`src/rtl/pipe_ctrl_pkg.sv`:
```
// Shared types for the pipeline hazard controller: divide FSM states and
// E-stage forwarding select encodings.
package pipe_ctrl_pkg;

    typedef enum logic [1:0] {
        DivIdle = 2'd0,
        DivBusy = 2'd1,
        DivDone = 2'd2
    } div_state_e;

    localparam logic [1:0] FWD_RF = 2'b00;
    localparam logic [1:0] FWD_W  = 2'b01;
    localparam logic [1:0] FWD_M  = 2'b10;

endpackage

```
`src/rtl/fwd_unit.sv`:
```
// Forwarding select for one E-stage source operand; M result beats W result.
module fwd_unit
    import pipe_ctrl_pkg::*;
(
    input  logic [4:0] src_i,
    input  logic [4:0] write_reg_m_i,
    input  logic       reg_write_en_m_i,
    input  logic [4:0] write_reg_w_i,
    input  logic       reg_write_en_w_i,
    output logic [1:0] sel_o
);

    logic hit_m;
    logic hit_w;

    // $0 is hardwired zero, so a write to it never produces a forwardable value
    assign hit_m = reg_write_en_m_i & (write_reg_m_i != 5'd0) & (write_reg_m_i == src_i);
    assign hit_w = reg_write_en_w_i & (write_reg_w_i != 5'd0) & (write_reg_w_i == src_i);

    always_comb begin
        sel_o = FWD_RF;
        if (hit_m) begin
            sel_o = FWD_M;
        end else if (hit_w) begin
            sel_o = FWD_W;
        end
    end

endmodule

```
`src/rtl/pipe_hazard_ctrl.sv`:
```
// Stall/flush/forwarding controller for the five-stage pipeline: sequences cache
// freezes, M-stage exceptions, multi-cycle divide, load-use and branch mispredict.
module pipe_hazard_ctrl
    import pipe_ctrl_pkg::*;
(
    input  logic       clk,
    input  logic       rst,
    input  logic [4:0] rsD,
    input  logic [4:0] rtD,
    input  logic [4:0] rsE,
    input  logic [4:0] rtE,
    input  logic [4:0] write_regE,
    input  logic [4:0] write_regM,
    input  logic [4:0] write_regW,
    input  logic       reg_write_enE,
    input  logic       reg_write_enM,
    input  logic       reg_write_enW,
    input  logic       mem_read_enE,
    input  logic       div_startE,
    input  logic       div_done,
    input  logic       pred_wrongE,
    input  logic       except_M,
    input  logic       i_stall,
    input  logic       d_stall,
    output logic       stallF,
    output logic       stallD,
    output logic       stallE,
    output logic       stallM,
    output logic       stallW,
    output logic       flushD,
    output logic       flushE,
    output logic       flushM,
    output logic       flushW,
    output logic [1:0] forwardAE,
    output logic [1:0] forwardBE,
    output logic       div_busy
);

    div_state_e state_q, state_d;
    logic       exc_pend_q, exc_pend_d;
    logic       br_pend_q, br_pend_d;

    logic       freeze;
    logic       exc;
    logic       stall_div;
    logic       lu;
    logic       br_req;
    logic [4:0] stall_vec;  // {F, D, E, M, W}
    logic [3:0] flush_vec;  // {D, E, M, W}

    assign freeze    = i_stall | d_stall;
    assign exc       = except_M | exc_pend_q;
    assign stall_div = ((state_q == DivIdle) & div_startE) | ((state_q == DivBusy) & ~div_done);
    assign lu        = mem_read_enE & reg_write_enE & (write_regE != 5'd0)
                     & ((write_regE == rsD) | (write_regE == rtD));
    assign br_req    = pred_wrongE | br_pend_q;

    always_comb begin
        stall_vec = '0;
        flush_vec = '0;
        if (!rst) begin
            if (freeze) begin
                stall_vec = 5'b11111;
            end else if (exc) begin
                flush_vec = 4'b1111;
            end else begin
                if (stall_div) begin
                    stall_vec = stall_vec | 5'b11100;
                    flush_vec = flush_vec | 4'b0010;
                end
                if (lu) begin
                    stall_vec = stall_vec | 5'b11000;
                    // a divide holding E owns that register; never bubble over it
                    if (!stall_div) begin
                        flush_vec = flush_vec | 4'b0100;
                    end
                end
                if (br_req && !stall_vec[3]) begin
                    flush_vec = flush_vec | 4'b1000;
                end
            end
        end
    end

    assign {stallF, stallD, stallE, stallM, stallW} = stall_vec;
    assign {flushD, flushE, flushM, flushW}         = flush_vec;
    assign div_busy = ~rst & (state_q != DivIdle);

    always_comb begin
        state_d    = state_q;
        exc_pend_d = exc_pend_q;
        br_pend_d  = br_pend_q;
        if (exc && !freeze) begin
            state_d    = DivIdle;
            exc_pend_d = 1'b0;
            br_pend_d  = 1'b0;
        end else begin
            exc_pend_d = freeze & (exc_pend_q | except_M);
            // redirect waits until the delay slot can actually leave D
            br_pend_d  = stall_vec[3] & br_req;
            case (state_q)
                DivIdle: begin
                    if (div_startE && !freeze) begin
                        state_d = DivBusy;
                    end
                end
                DivBusy: begin
                    if (div_done) begin
                        state_d = freeze ? DivDone : DivIdle;
                    end
                end
                DivDone: begin
                    if (!freeze) begin
                        state_d = DivIdle;
                    end
                end
                default: state_d = DivIdle;
            endcase
        end
    end

    always_ff @(posedge clk) begin
        if (rst) begin
            state_q    <= DivIdle;
            exc_pend_q <= 1'b0;
            br_pend_q  <= 1'b0;
        end else begin
            state_q    <= state_d;
            exc_pend_q <= exc_pend_d;
            br_pend_q  <= br_pend_d;
        end
    end

    fwd_unit u_fwd_a (
        .src_i           (rsE),
        .write_reg_m_i   (write_regM),
        .reg_write_en_m_i(reg_write_enM),
        .write_reg_w_i   (write_regW),
        .reg_write_en_w_i(reg_write_enW),
        .sel_o           (forwardAE)
    );

    fwd_unit u_fwd_b (
        .src_i           (rtE),
        .write_reg_m_i   (write_regM),
        .reg_write_en_m_i(reg_write_enM),
        .write_reg_w_i   (write_regW),
        .reg_write_en_w_i(reg_write_enW),
        .sel_o           (forwardBE)
    );

endmodule
```
`config.mk`:
```
export PLATFORM = asap7
export DESIGN_NAME = pipe_hazard_ctrl
export DESIGN_NICKNAME = d
export VERILOG_FILES = /design/src/rtl/pipe_ctrl_pkg.sv /design/src/rtl/fwd_unit.sv /design/src/rtl/pipe_hazard_ctrl.sv
export SDC_FILE = /design/constraint.sdc
export NUM_CORES = 1
export LEC_CHECK = 0
export BUFFER_PORTS_ARGS = -buffer_cell BUFx4_ASAP7_75t_R
export CORE_MARGIN = 3
export CORE_UTILIZATION = 41
export CORNER = TC
export CTS_BUF_LIST = BUFx4_ASAP7_75t_R
export CTS_CLUSTER_SIZE = 24
export DETAILED_ROUTE_END_ITERATION = 7
export GPL_ROUTABILITY_DRIVEN = 0
export PLACE_DENSITY = 0.78
export SYNTH_ARGS = -nofsm -noshare
export SYNTH_HDL_FRONTEND = slang
export SYNTH_HIERARCHICAL = 1
export SYNTH_MINIMUM_KEEP_SIZE = 0
export SYNTH_SLANG_ARGS = --single-unit
```
`constraint.sdc`:
```
# times in ps, capacitances in fF
create_clock -name clk -period 150 [get_ports clk]
set_input_delay 7.5 -clock clk [delete_from_list [all_inputs] [get_ports clk]]
set_output_delay 7.5 -clock clk [all_outputs]
set_load 0.5 [all_outputs]
```
; ---- Word level (Yosys, flattened, before mapping)
; Index checks and enable logic that the tools add are counted.
[word_totals]
regBits = 4
input_bits = 47
out_inout_bits = 14
word_cells = 71
[op_classes]
eq_ne = 11
muxes = 24
bitwise_logic = 21
n_reduce_logical = 12
[op_table]
columns = op, n
row1 = 5-bit two-way mux, 8
row2 = 5-bit equality test, 6
row3 = 4-bit two-way mux, 4
row4 = 5-bit nonzero test, 3
row5 = 1-bit AND, 14
row6 = 2-bit two-way mux, 7
row7 = 3-bit two-way mux, 2
row8 = 2-bit case mux with 3 select lines, 1
row9 = 1-bit OR, 5
row10 = 2-bit != test (second input constant), 2
row11 = 1-bit logical AND, 3
row12 = 3-bit AND reduction, 1
row13 = 2-bit by 1-bit equality test with 1-bit output (second input constant), 1
row14 = 2-bit equality test (second input constant), 1
row15 = 1-bit logical NOT, 2
row16 = 2-bit logical NOT, 1
row17 = 1-bit two-way mux, 2
row18 = 2-bit by 1-bit != test with 1-bit output (second input constant), 1
row19 = 1-bit NOT, 2
row20 = 2-bit nonzero test, 1
row21 = 2-bit OR reduction, 1

; ---- Longest topological paths before layout
; Gate-level depths: netlist of run 1.
[logic_depth]
ltp_word = 14
ltp_mapped = 5
mapped_depth_nobuf = 4

; ---- By module
; The synthesis of run 1 kept the hierarchy.
[by_module_without_submodules]
columns = module, instances, cells_each, area_each_um2, seq_area_each_um2
row1 = pipe_hazard_ctrl, 1, 52, 6.474, 1.166
row2 = fwd_unit, 2, 22, 2.814, 0.000

; ---- Least setup slack after synthesis of run 1
; No wires, ideal clock.
[synth_path]
path_type = register -> output
from = register state_q[0]
to = output port stallF
arrival_ps = 167.1
t_required_ps = 142.5
setup_slack_ps = -24.6
path_stages_with_launch = 6
path_buffers = 1
cell_sequence = DFFHQNx1 INVx1 OR2x2 AO21x1 OA21x2 BUFx2
[synth_between]
elab_chain_len = 11
elab_cells_between_ends = 13
classes_between = eq/ne: 1 / mux: 8 / bitwise: 3 / reduce/logical: 1
[synth_rtl]
columns = element, line_no
row1 = "start, declared", pipe_hazard_ctrl.sv:39  ; div_state_e state_q, state_d;
row2 = "start signal, assigned", pipe_hazard_ctrl.sv:124  ; state_q <= DivIdle;
row3 = "start signal, assigned", pipe_hazard_ctrl.sv:128  ; state_q <= state_d;
row4 = 2-bit by 1-bit equality test with 1-bit output / 2-bit logical NOT (equally long branches), pipe_hazard_ctrl.sv:53  ; assign stall_div = ((state_q == DivIdle) & div_startE) | ((state_q == DivBusy) & ~div_done);
row5 = 1-bit AND, pipe_hazard_ctrl.sv:53
row6 = 1-bit OR (*), pipe_hazard_ctrl.sv:53
row7 = 5-bit two-way mux (*), pipe_hazard_ctrl.sv:67  ; if (stall_div) begin
row8 = 5-bit two-way mux (*), pipe_hazard_ctrl.sv:71  ; if (lu) begin
row9 = 5-bit two-way mux (*), pipe_hazard_ctrl.sv:64  ; end else if (exc) begin
row10 = 5-bit two-way mux (*), pipe_hazard_ctrl.sv:62  ; if (freeze) begin
row11 = 5-bit two-way mux (*), pipe_hazard_ctrl.sv:61  ; if (!rst) begin
row12 = 5-bit two-way mux (*), pipe_hazard_ctrl.sv:64
row13 = 5-bit two-way mux (*), pipe_hazard_ctrl.sv:62
row14 = 5-bit two-way mux (*), pipe_hazard_ctrl.sv:61
row15 = "end, declared", pipe_hazard_ctrl.sv:25  ; output logic stallF,
; Every way passes the cells marked *; elsewhere a longest branch is shown, timed or not. The select of a mux whose other input is x is not followed.

; ---- Worst setup path after layout of run 1
; Ends and elaborated chain as after synthesis.

==> results of run 1 <==
-- stage by stage --
step | power (mW) | instances
2_1_floorplan | 0.0892 | 96
3_3_place_gp | 0.146 | 194
3_5_place_dp | 0.147 | 194
4_1_cts | 0.208 | 199
5_1_grt | 0.215 | 200
6_report | 0.207 | 200
-- worst reg2reg max path: cells and delay by family, from the launching register on --
kind | cells | stage delay [ps]
flip-flops | 1 | 56
buffers and inverters | 3 | 53
AND/OR/NAND/NOR | 2 | 42
AO/OA/AOI/OAI | 1 | 16
-- area by class of cell --
type	count	share of cell area, %
Timing Repair Buffer	68	36.6
Tap cell	38	5.10
Sequential cell	4	5.37
Multi-Input combinational cell	80	49.9
Clock buffer	3	1.41
Inverter	7	1.61
-- synth_stat cells, types with 4 or more instances --
cell,n
XNOR2x2,10
XOR2x2,8
AND2x2,7
AO21x1,7
INVx1,7
NAND2x1,6
XNOR2x1,6
BUFx2,5
AND3x1,4
DFFHQNx1,4
OR4x1,4
-- how the worst max path moves through the flow --
stage,cells after the start,start,endpoint
finish,5,state_q[0],stallF
floorplan,5,state_q[0],stallF
global placement,6,write_regE[1],flushD
CTS,5,state_q[0],stallF
global route,5,state_q[0],stallD
detailed placement,6,write_regE[1],flushD
-- state kept, by name, indices dropped and copies added, names as in the netlist --
signal      count
state_q         2
br_pend_q       1
exc_pend_q      1
-- power by group through the flow --
stage,clock network [mW],registers (mW),logic [mW]
4_1_cts,0.0489,0.0346,0.124
2_1_floorplan,0,0.0353,0.0539
3_3_place_gp,0,0.0354,0.111
3_5_place_dp,0,0.0354,0.112
5_1_grt,0.0518,0.0347,0.128
6_report,0.0487,0.0347,0.123
-- timing repair --
item	in CTS	in global routing
hold buffers	0	0
setup endpoints to repair	15	13
resized for setup	48	1
setup buffers	2	2
hold endpoints to repair	0	0
pin swaps	28	9
-- kinds of logic after synthesis --
| group | after synthesis | synth area share, % |
|---|---|---|
| simple gates | 36 | 32.7 |
| xor+xnor | 26 | 35.4 |
| compound gates | 18 | 16.7 |
| buf+inv | 12 | 5.54 |
| flops | 4 | 9.64 |
-- routing by layer --
metal  up-vias  GRT usage, %  wire length (um)
M7           -             0                 0
M6           0             0                 0
M5           0          3.99                68
M4          30          4.07                87
M3          84          6.32               156
M2         549          6.41               131
M1         452             -                 -
==> results_dict.tcl, run 1 <==
set metrics [dict create \
    status "complete, but fails checks" \
    failed_checks "negative setup slack" \
    initial_drc_count 4 \
    ys_ff_latch 4 \
    min_period_over_period_pct 150 \
    path_delay_family "flip-flops" \
    timing_hold_violations_final 0 \
    overall_routed_net_length_um 443 \
    floorplan.die_area_sq_um 131 \
    setup_crit_start_kind "flip-flop" \
    power.clock.fraction_pct 23.5 \
    syn_nets 143 \
    final_cell_mix "BUFx4 (38), BUFx4f (13), BUFx6f (10), XNOR2x2 (10), XOR2x2 (8)" \
    clk-insertion-delay-late_ps 44 \
    main_synth_ff_type "DFFHQNx1" \
    peak_fanout_along_the_critical_path 3 \
    slew_viol_final 0 \
    final.hold.worst_slack_ps 18.7 \
    worstPathCellList "INVx2 -> OR2x2 -> AO21x1 -> OA21x2 -> BUFx4f" \
    setup_repair_after_global_routing_missed_its_margin "true" \
    pre_cts_setup_slack_ps -40.4 \
    required_ps 143 \
    antenna_cells 0 \
    placeableCoreArea_sq_um 27.7 \
    leakage_power_figure_nw 21.7 \
    worst_r2r_endpoint "state_q[1]" \
    setup_slack_ps -75.7 \
    power-per-cell-area_nw_per_um2 9520 \
    layout_commonest_cell "BUFx4" \
    port_buffers 60 \
    grt_util_all_layers_pct 4.09 \
    worst_case_register_to_register_setup_slack_ps -27 \
    totalNegativeSetupSlack_ps -546 \
    cts_buffer_depth 2 \
    min_from "except_M" \
    vias_in_the_first_global_route 1215 \
    timing.hold.worst_endpoint "exc_pend_q" \
    cts_tree "done" \
    multi_input_comb_area_sq_um 10.8 \
    drc 0 \
    path_buf_inv 2 \
    setup.worst_path.end_class "primary output" \
    seq_cell_area_sq_um 1.17 \
    worst-endpoint-arrival_ps 218 \
    fmax_mhz 4430 \
    fillers 124 \
    max_cap_viol_count 0 \
    vias 1115 \
    timing.final.setup_violations 11 \
    dpl-instance-area_sq_um 19.4 \
    dieHeight_um 11.4 \
    routedWlPerCell_um 2.22 \
    post_route_cells_drive_above_1_share_pct 72.2 \
    syn_inst 96 \
    cts.htree.levels 1 \
    clock_pin_slew_of_the_registers_on_the_worst_case_setup_and_hold_paths_ps 10 \
    synth_top_cell_area_share_pct 13.3 \
    synth_seq_area_share_pct 9.64 \
    yosys-top-cells-area "XNOR2x2 (13%), XOR2x2 (11%), DFFHQNx1 (9.6%), XNOR2x1 (8.7%), AND2x2 (5.1%)" \
    antenna_violating_nets_post_route 0 \
    asyncSetResetFlopFracSynth_pct 0 \
    layout-area-overhead-vs-synth_pct 79.5 \
    ff_to_ff_start "state_q[0]" \
    io_pins 61 \
    max-vdd-ir-drop_uv 7680 \
    cts-buffers-inserted 3 \
    sw_frac_of_total_pct 27.0 \
    seq_power_share_pct 16.8 \
    synth_cell_types 25 \
    critical_path_class "flip-flop to primary output" \
    ctsRootBufferMaster "BUFx4" \
    average_via_count_per_standard_cell 5.58 \
    standard_cell_rows 19 \
    numClockSinks 4 \
    worstRegToRegCells 6 \
    detailed_place_hpwl_um 408 \
    synth.avg_cell_area_sq_um 0.126 \
    p_switching_mw 0.0559 \
    overflow 0 \
    drt_pre_antenna_iters 2 \
    worst_clock_skew_ps 0.578 \
    nets 211 \
    power_report.internal_total_mw 0.151 \
    floorplan_die_width_um 11.4 \
    combinationalPowerShare_pct 59.7 \
    grt_max_degree 5 \
    synth_area_sq_um 12.1 \
    timing_worst_slew_pin_value_ps 36.3 \
    layout.core_utilization_pct 78.4 \
    class_of_the_tightest_hold_or_removal_check "primary input to flip-flop" \
    final.min_clock_period_ps 226 \
    finish.instance_area_sq_um 21.7 \
    start_util_pct 43.7 \
    synth.largest_area_cell "XNOR2x2" \
    largest_incremental_delay_on_the_critical_path_ps 57 \
    critical-path-slowest-cell "DFFHQNx1" \
    yosys_warn_count 34 \
    slew-limit-headroom_pct 88.7 \
    grt_first_pass_wirelength_um 665 \
    timing.hold.worst_path_depth 4 \
]
(Power assumes the default switching activity.)
==> run 2, diff against run 1 <==
--- a/config.mk
+++ b/config.mk
@@ -7,15 +7,14 @@
 export LEC_CHECK = 0
 export BUFFER_PORTS_ARGS = -buffer_cell BUFx4_ASAP7_75t_R
 export CORE_MARGIN = 3
-export CORE_UTILIZATION = 41
+export CORE_UTILIZATION = 40
 export CORNER = TC
 export CTS_BUF_LIST = BUFx4_ASAP7_75t_R
 export CTS_CLUSTER_SIZE = 24
 export DETAILED_ROUTE_END_ITERATION = 7
 export GPL_ROUTABILITY_DRIVEN = 0
 export PLACE_DENSITY = 0.78
+export SKIP_LAST_GASP = 1
 export SYNTH_ARGS = -nofsm -noshare
 export SYNTH_HDL_FRONTEND = slang
-export SYNTH_HIERARCHICAL = 1
-export SYNTH_MINIMUM_KEEP_SIZE = 0
 export SYNTH_SLANG_ARGS = --single-unit
==> run 2 against run 1 <==
The run still ends with negative setup slack unresolved; clock power hardly changed; worst setup slack got worse by 3.8 ps; sequential share of layout area grew 0.28 points; largest power group unchanged; die area is 2.9% lower; synthesized cell count is 8.3% lower; highest routed layer unchanged; combinational power about the same; sequential power is essentially flat; core utilization is 2.6 points higher; via count is 0.72% lower.
==> results_dict.tcl, run 2 <==
set metrics [dict create \
    status "complete, but fails checks" \
    failed_checks "negative setup slack" \
    ys_ff_latch 4 \
    power_report.internal_total_mw 0.155 \
    power.clock.fraction_pct 23.4 \
    slew_viol_final 0 \
    floorplan.die_area_sq_um 127 \
    max_flop_register "state_q" \
    cts_tree "done" \
    setup_repair_after_global_routing_missed_its_margin "true" \
    overall_routed_net_length_um 450 \
    synth_most_common_cell "XNOR2x2" \
    numClockSinks 4 \
    placeableCoreArea_sq_um 25.5 \
    fmax_mhz 4360 \
    setup_crit_start_kind "flip-flop" \
    start_util_pct 43.6 \
    antenna_cells 0 \
    grt_max_degree 5 \
    sw_frac_of_total_pct 24.8 \
    routedWlPerCell_um 2.32 \
    asyncSetResetFlopFracSynth_pct 0 \
    detailed_place_hpwl_um 413 \
    grt_util_all_layers_pct 4.25 \
    vias_in_the_first_global_route 1224 \
    layout.core_utilization_pct 81.0 \
    clk-insertion-delay-late_ps 44 \
    synth.avg_cell_area_sq_um 0.126 \
    drc 0 \
    worst_clock_skew_ps 0.713 \
    cts_buffer_depth 2 \
    cts.htree.levels 1 \
    timing_hold_violations_final 0 \
    overflow 0 \
    wl_m3_um 198 \
    standard_cell_rows 18 \
    synth_area_sq_um 11.1 \
    final.min_clock_period_ps 230 \
    min_period_over_period_pct 153 \
    dpl-instance-area_sq_um 18.8 \
    synth_top_cell_area_share_pct 28.9 \
    synth_seq_area_share_pct 10.5 \
    yosys_warn_count 1 \
    slew-limit-headroom_pct 89.0 \
    synth.largest_area_cell "XNOR2x2" \
    timing_worst_slew_pin_value_ps 35.2 \
    power-per-cell-area_nw_per_um2 10000 \
    syn_inst 88 \
    leakage_power_figure_nw 20.3 \
    syn_nets 135 \
    timing.final.setup_violations 13 \
    regs_by_ff_count "state_q x2, br_pend_q x1, exc_pend_q x1" \
    dieHeight_um 11.3 \
    largest_register_ff_count 2 \
    final_cell_mix "BUFx4 (37), XNOR2x2 (20), BUFx4f (17)" \
    clock_pin_slew_of_the_registers_on_the_worst_case_setup_and_hold_paths_ps 10 \
    fillers 130 \
    setup.worst_path.end_class "primary output" \
    drt_pre_antenna_iters 2 \
    yosys-top-cells-area "XNOR2x2 (29%), XOR2x2 (14%), DFFHQNx1 (11%), AND2x2 (3.9%), AND4x1 (3.7%)" \
    m4_length_um 72 \
    required_ps 143 \
    synth_cell_types 21 \
    io_pins 61 \
    ctsHoldBuffers 0 \
    grt_first_pass_wirelength_um 652 \
    cts-buffers-inserted 3 \
    finish.instance_area_sq_um 20.6 \
    setup_slack_ps -79.6 \
    main_synth_ff_type "DFFHQNx1" \
    class_of_the_tightest_hold_or_removal_check "primary input to flip-flop" \
    ctsRootBufferMaster "BUFx4" \
    nets 207 \
    vias 1107 \
    p_switching_mw 0.0513 \
    combinationalPowerShare_pct 59.8 \
    average_via_count_per_standard_cell 5.71 \
    wirelength_m2_um 102 \
    critical_path_class "flip-flop to primary output" \
    peak_fanout_along_the_critical_path 4 \
    worst_case_register_to_register_setup_slack_ps -16 \
    layout-area-overhead-vs-synth_pct 85.9 \
    seq_power_share_pct 16.8 \
    max_cap_viol_count 0 \
    max-vdd-ir-drop_uv 6370 \
    antenna_violating_nets_post_route 0 \
    floorplan_die_width_um 11.3 \
    worst-endpoint-arrival_ps 222 \
    synth_commonest_cells "XNOR2x2 (20), XOR2x2 (10), INVx1 (7), AND2x2 (5), BUFx2 (5)" \
    port_buffers 60 \
    initial_drc_count 4 \
    layout_commonest_cell "BUFx4" \
    post_route_cells_drive_above_1_share_pct 79.1 \
]
-- run 2: cell count changes in the layout (fill, tap and decap cells not counted), sizes merged, moves of 4 or more --
cell | before | now
AND4 | 0 | 4
AO21 | 8 | 4
BUF | 71 | 75
NOR2 | 5 | 1
XNOR2 | 16 | 20
-- run 2: final cells by class --
class                           instances  area [sq um]  area share [%]
Clock buffer                            3         0.306            1.48
Inverter                                7         0.335            1.63
Timing Repair Buffer                   72          8.05            39.0
Multi-Input combinational cell         72          9.72            47.1
Tap cell                               36          1.05            5.09
Sequential cell                         4          1.17            5.65
-- run 2: power by group through the flow --
stage / clock network [mW] / registers [mW] / logic [mW]
6_report: 0.0484 / 0.0347 / 0.124
4_1_cts: 0.0487 / 0.0347 / 0.124
2_1_floorplan: 0 / 0.0353 / 0.0557
3_3_place_gp: 0 / 0.0354 / 0.113
3_5_place_dp: 0 / 0.0354 / 0.114
5_1_grt: 0.0496 / 0.0349 / 0.128
-- run 2: stage by stage --
step | hold WS [ps] | setup TNS, ps | instances | worst slack (ps) | total power, mW
floorplan | 35.1 | -47.4 | 88 | -20.4 | 0.0910
global placement | 65.9 | -319 | 189 | -38.7 | 0.148
detailed placement | 66.1 | -340 | 189 | -40.7 | 0.150
CTS | 19.9 | -572 | 193 | -79.3 | 0.207
global route | 21.6 | -638 | 194 | -83.9 | 0.213
finish | 19.8 | -571 | 194 | -79.6 | 0.207
-- run 2: path summary, 6_finish.rpt --
check                  start  depth (start not counted)    endpoint
setup reg to reg  state_q[0]                          4   br_pend_q
hold / removal           rst                          3   br_pend_q
setup / recovery  state_q[0]                          5      stallD
hold reg to reg   state_q[0]                          2  state_q[0]
-- run 2: critical path: stages, from the launching register on --
cell and delay (ps):
DFFHQNx1 56, INVx2 16, OR2x2 29, AO21x1 27
OA21x2 29, BUFx4f 19
-- run 2: cell families after synthesis --
family,share of synthesized area [%]
AO/OA/AOI/OAI,16.8
AND/OR/NAND/NOR,23.3
buffers and inverters,6.04
flip-flops,10.5
XOR/XNOR,43.4
-- run 2: timing repair --
action,in CTS,in global routing
cloned,0,0
pin swaps,25,4
endpoints found under the setup margin,14,14
gates resized for setup,40,2
setup buffers,1,2
-- run 2: metal layers --
| metal | global-route usage [%] | vias up | part of all wire, % |
|---|---|---|---|
| M7 | 0 | - | 0 |
| M6 | 0 | 0 | 0 |
| M5 | 4.22 | 0 | 17 |
| M4 | 4.05 | 48 | 16 |
| M3 | 8.01 | 82 | 44 |
| M2 | 5.08 | 534 | 23 |
| M1 | - | 443 | - |
==> run 3, diff against run 2 <==
--- a/config.mk
+++ b/config.mk
@@ -6,14 +6,16 @@
 export NUM_CORES = 1
 export LEC_CHECK = 0
 export BUFFER_PORTS_ARGS = -buffer_cell BUFx4_ASAP7_75t_R
+export CELL_PAD_IN_SITES_DETAIL_PLACEMENT = 1
+export CELL_PAD_IN_SITES_GLOBAL_PLACEMENT = 1
 export CORE_MARGIN = 3
-export CORE_UTILIZATION = 40
+export CORE_UTILIZATION = 28
 export CORNER = TC
 export CTS_BUF_LIST = BUFx4_ASAP7_75t_R
 export CTS_CLUSTER_SIZE = 24
 export DETAILED_ROUTE_END_ITERATION = 7
 export GPL_ROUTABILITY_DRIVEN = 0
-export PLACE_DENSITY = 0.78
+export PLACE_DENSITY = 0.77
 export SKIP_LAST_GASP = 1
 export SYNTH_ARGS = -nofsm -noshare
 export SYNTH_HDL_FRONTEND = slang
==> run 3 against run 2 <==
The flow still finishes with violations (negative setup slack); non-clock buffer count rose by 7; power increased by 4.4%; via count increased by 3.3%; final cell count is 7.7% higher; clock power hardly changed; first-iteration DRC count grew to 6.5 times the previous value; core utilization is 21 points lower; register-to-register slack got worse by 12 ps; combinational power increased by 7%; critical path depth unchanged; highest routed layer unchanged.
==> results_dict.tcl, run 3 (synthesized netlist as in run 2, its figures left out) <==
set metrics [dict create \
    clock_pin_slew_of_the_registers_on_the_worst_case_setup_and_hold_paths_ps 10 \
    fmax_mhz 4440 \
    finish.instance_area_sq_um 22.2 \
    port_buffers 60 \
    class_of_the_tightest_hold_or_removal_check "primary input to flip-flop" \
    required_ps 143 \
    worst_clock_skew_ps 0.726 \
    regs_by_ff_count "state_q x2, br_pend_q x1, exc_pend_q x1" \
    timing_worst_slew_pin_value_ps 36.9 \
    post_route_cells_drive_above_1_share_pct 81.8 \
    grt_max_degree 5 \
    timing.final.setup_violations 15 \
    layout-area-overhead-vs-synth_pct 101 \
    multi_input_comb_area_sq_um 9.78 \
    peak_fanout_along_the_critical_path 3 \
    m4_length_um 32 \
    status "complete, but fails checks" \
    nets 214 \
    final_cell_mix "BUFx4 (36), XNOR2x2 (20), BUFx6f (16)" \
    cts_buffer_depth 2 \
    global_routing_m3_resource_utilization_pct 7.80 \
    power-per-cell-area_nw_per_um2 9700 \
    min_period_over_period_pct 150 \
    standard_cell_rows 22 \
    antenna_violating_nets_post_route 0 \
    final.min_clock_period_ps 225 \
    floorplan_die_width_um 12.3 \
    dieHeight_um 12.3 \
    setup_slack_ps -75.4 \
    grt_util_all_layers_pct 4.07 \
    drc 0 \
    routedWlPerCell_um 2.44 \
    max_flop_register "state_q" \
    slew-limit-headroom_pct 88.5 \
    max_cap_viol_count 0 \
    average_via_count_per_standard_cell 5.47 \
    overflow 0 \
    detailed_place_hpwl_um 458 \
    cts.htree.levels 1 \
    layout_commonest_cell "BUFx4" \
    vias 1144 \
    initial_drc_count 26 \
    failed_checks "negative setup slack" \
    fillers 274 \
    groute.layer.m2.usage_pct 4.69 \
    floorplan.die_area_sq_um 151 \
    cts_tree "done" \
    ctsRootBufferMaster "BUFx4" \
    totalNegativeSetupSlack_ps -570 \
    max-vdd-ir-drop_uv 2050 \
    vias_in_the_first_global_route 1318 \
    numClockSinks 4 \
    stdcell_count 209 \
    dp_cells 203 \
    wl_m3_um 228 \
    clk-insertion-delay-late_ps 44 \
    grt_first_pass_wirelength_um 730 \
    placeableCoreArea_sq_um 37.2 \
    grt_use_m4_pct 1.66 \
    worst-endpoint-arrival_ps 218 \
    seq_cell_area_sq_um 1.17 \
    wirelength_m2_um 112 \
    leakage_power_figure_nw 23.0 \
    setup_crit_start_kind "flip-flop" \
    slew_viol_final 0 \
    timing_hold_violations_final 0 \
    critical_path_class "flip-flop to primary output" \
    total_power_mw 0.216 \
    grt.busiest_layer "M3" \
    dpl-instance-area_sq_um 19.6 \
    largest_register_ff_count 2 \
    setup.worst_path.end_class "primary output" \
    drt_pre_antenna_iters 2 \
    antenna_cells 0 \
    io_pins 61 \
    cts-buffers-inserted 3 \
    start_util_pct 29.8 \
    setup_repair_after_global_routing_missed_its_margin "true" \
    overall_routed_net_length_um 511 \
]
==> run 3: cell types whose count changed in the layout (fill, tap and decap cells not counted) <==
| cell | before | now |
|---|---|---|
| BUFx12f | 2 | 4 |
| BUFx3 | 12 | 15 |
| BUFx6f | 7 | 16 |
| BUFx4f | 17 | 11 |
| INVx1 | 5 | 3 |
| NAND2x1 | 4 | 3 |
| INVx2 | 2 | 4 |
| NAND2x2 | 0 | 1 |
| BUFx4 | 37 | 36 |
==> run 3: worst max-delay path, cell delays in order (launching register included) <==
cell      delay (ps)
DFFHQNx1          57
INVx2             14
OR2x2             28
AO21x1            27
OA21x2            29
BUFx4f            19
==> run 3: stage by stage <==
step           utilization (%)  worst slack, ps  hold WS, ps
2_1_floorplan                -            -20.4         35.1
3_3_place_gp              52.5            -39.3         66.0
3_5_place_dp              52.5            -42.0         66.3
4_1_cts                   58.7            -77.2         19.0
5_1_grt                   59.8            -81.8         21.1
6_report                  59.8            -75.4         19.9
==> run 3: metal layers <==
layer,part of all wire (%),vias to the layer above
M7,0,-
M6,0,0
M5,27,0
M4,6.3,62
M3,45,69
M2,22,556
M1,-,457
==> run 3: path summary, 6_finish.rpt <==
check                                 from          to  slack [ps]  cells after the start
worst min-delay path                   rst   br_pend_q          20                      3
worst max-delay path            state_q[0]      stallF         -75                      5
worst min register to register  exc_pend_q  exc_pend_q          86                      3
worst max register to register  state_q[0]  state_q[1]         -28                      6
==> run 3: repair_timing <==
item | 4_1_cts | 5_1_grt
hold buffers | 0 | 0
pin swaps | 27 | 6
setup endpoints to repair | 14 | 15
gates cloned | 0 | 0
gates resized for setup | 55 | 4
setup buffers | 2 | 2
==> run 3: final cells by class <==
type / instances / share of cell area (%)
clock buffers: 3 / 1.38
well taps: 44 / 5.77
repair buffers: 79 / 42.0
inverters: 7 / 1.64
flip-flops and latches: 4 / 5.24
multi-input cells: 72 / 44.0
==> run 3: power by group <==
| group | switching (mW) | internal (mW) | total (mW) |
|---|---|---|---|
| Clock | 0.0129 | 0.0355 | 0.0484 |
| Sequential | 0.000835 | 0.0338 | 0.0347 |
| Combinational | 0.0393 | 0.0935 | 0.133 |
| Total | 0.0530 | 0.163 | 0.216 |
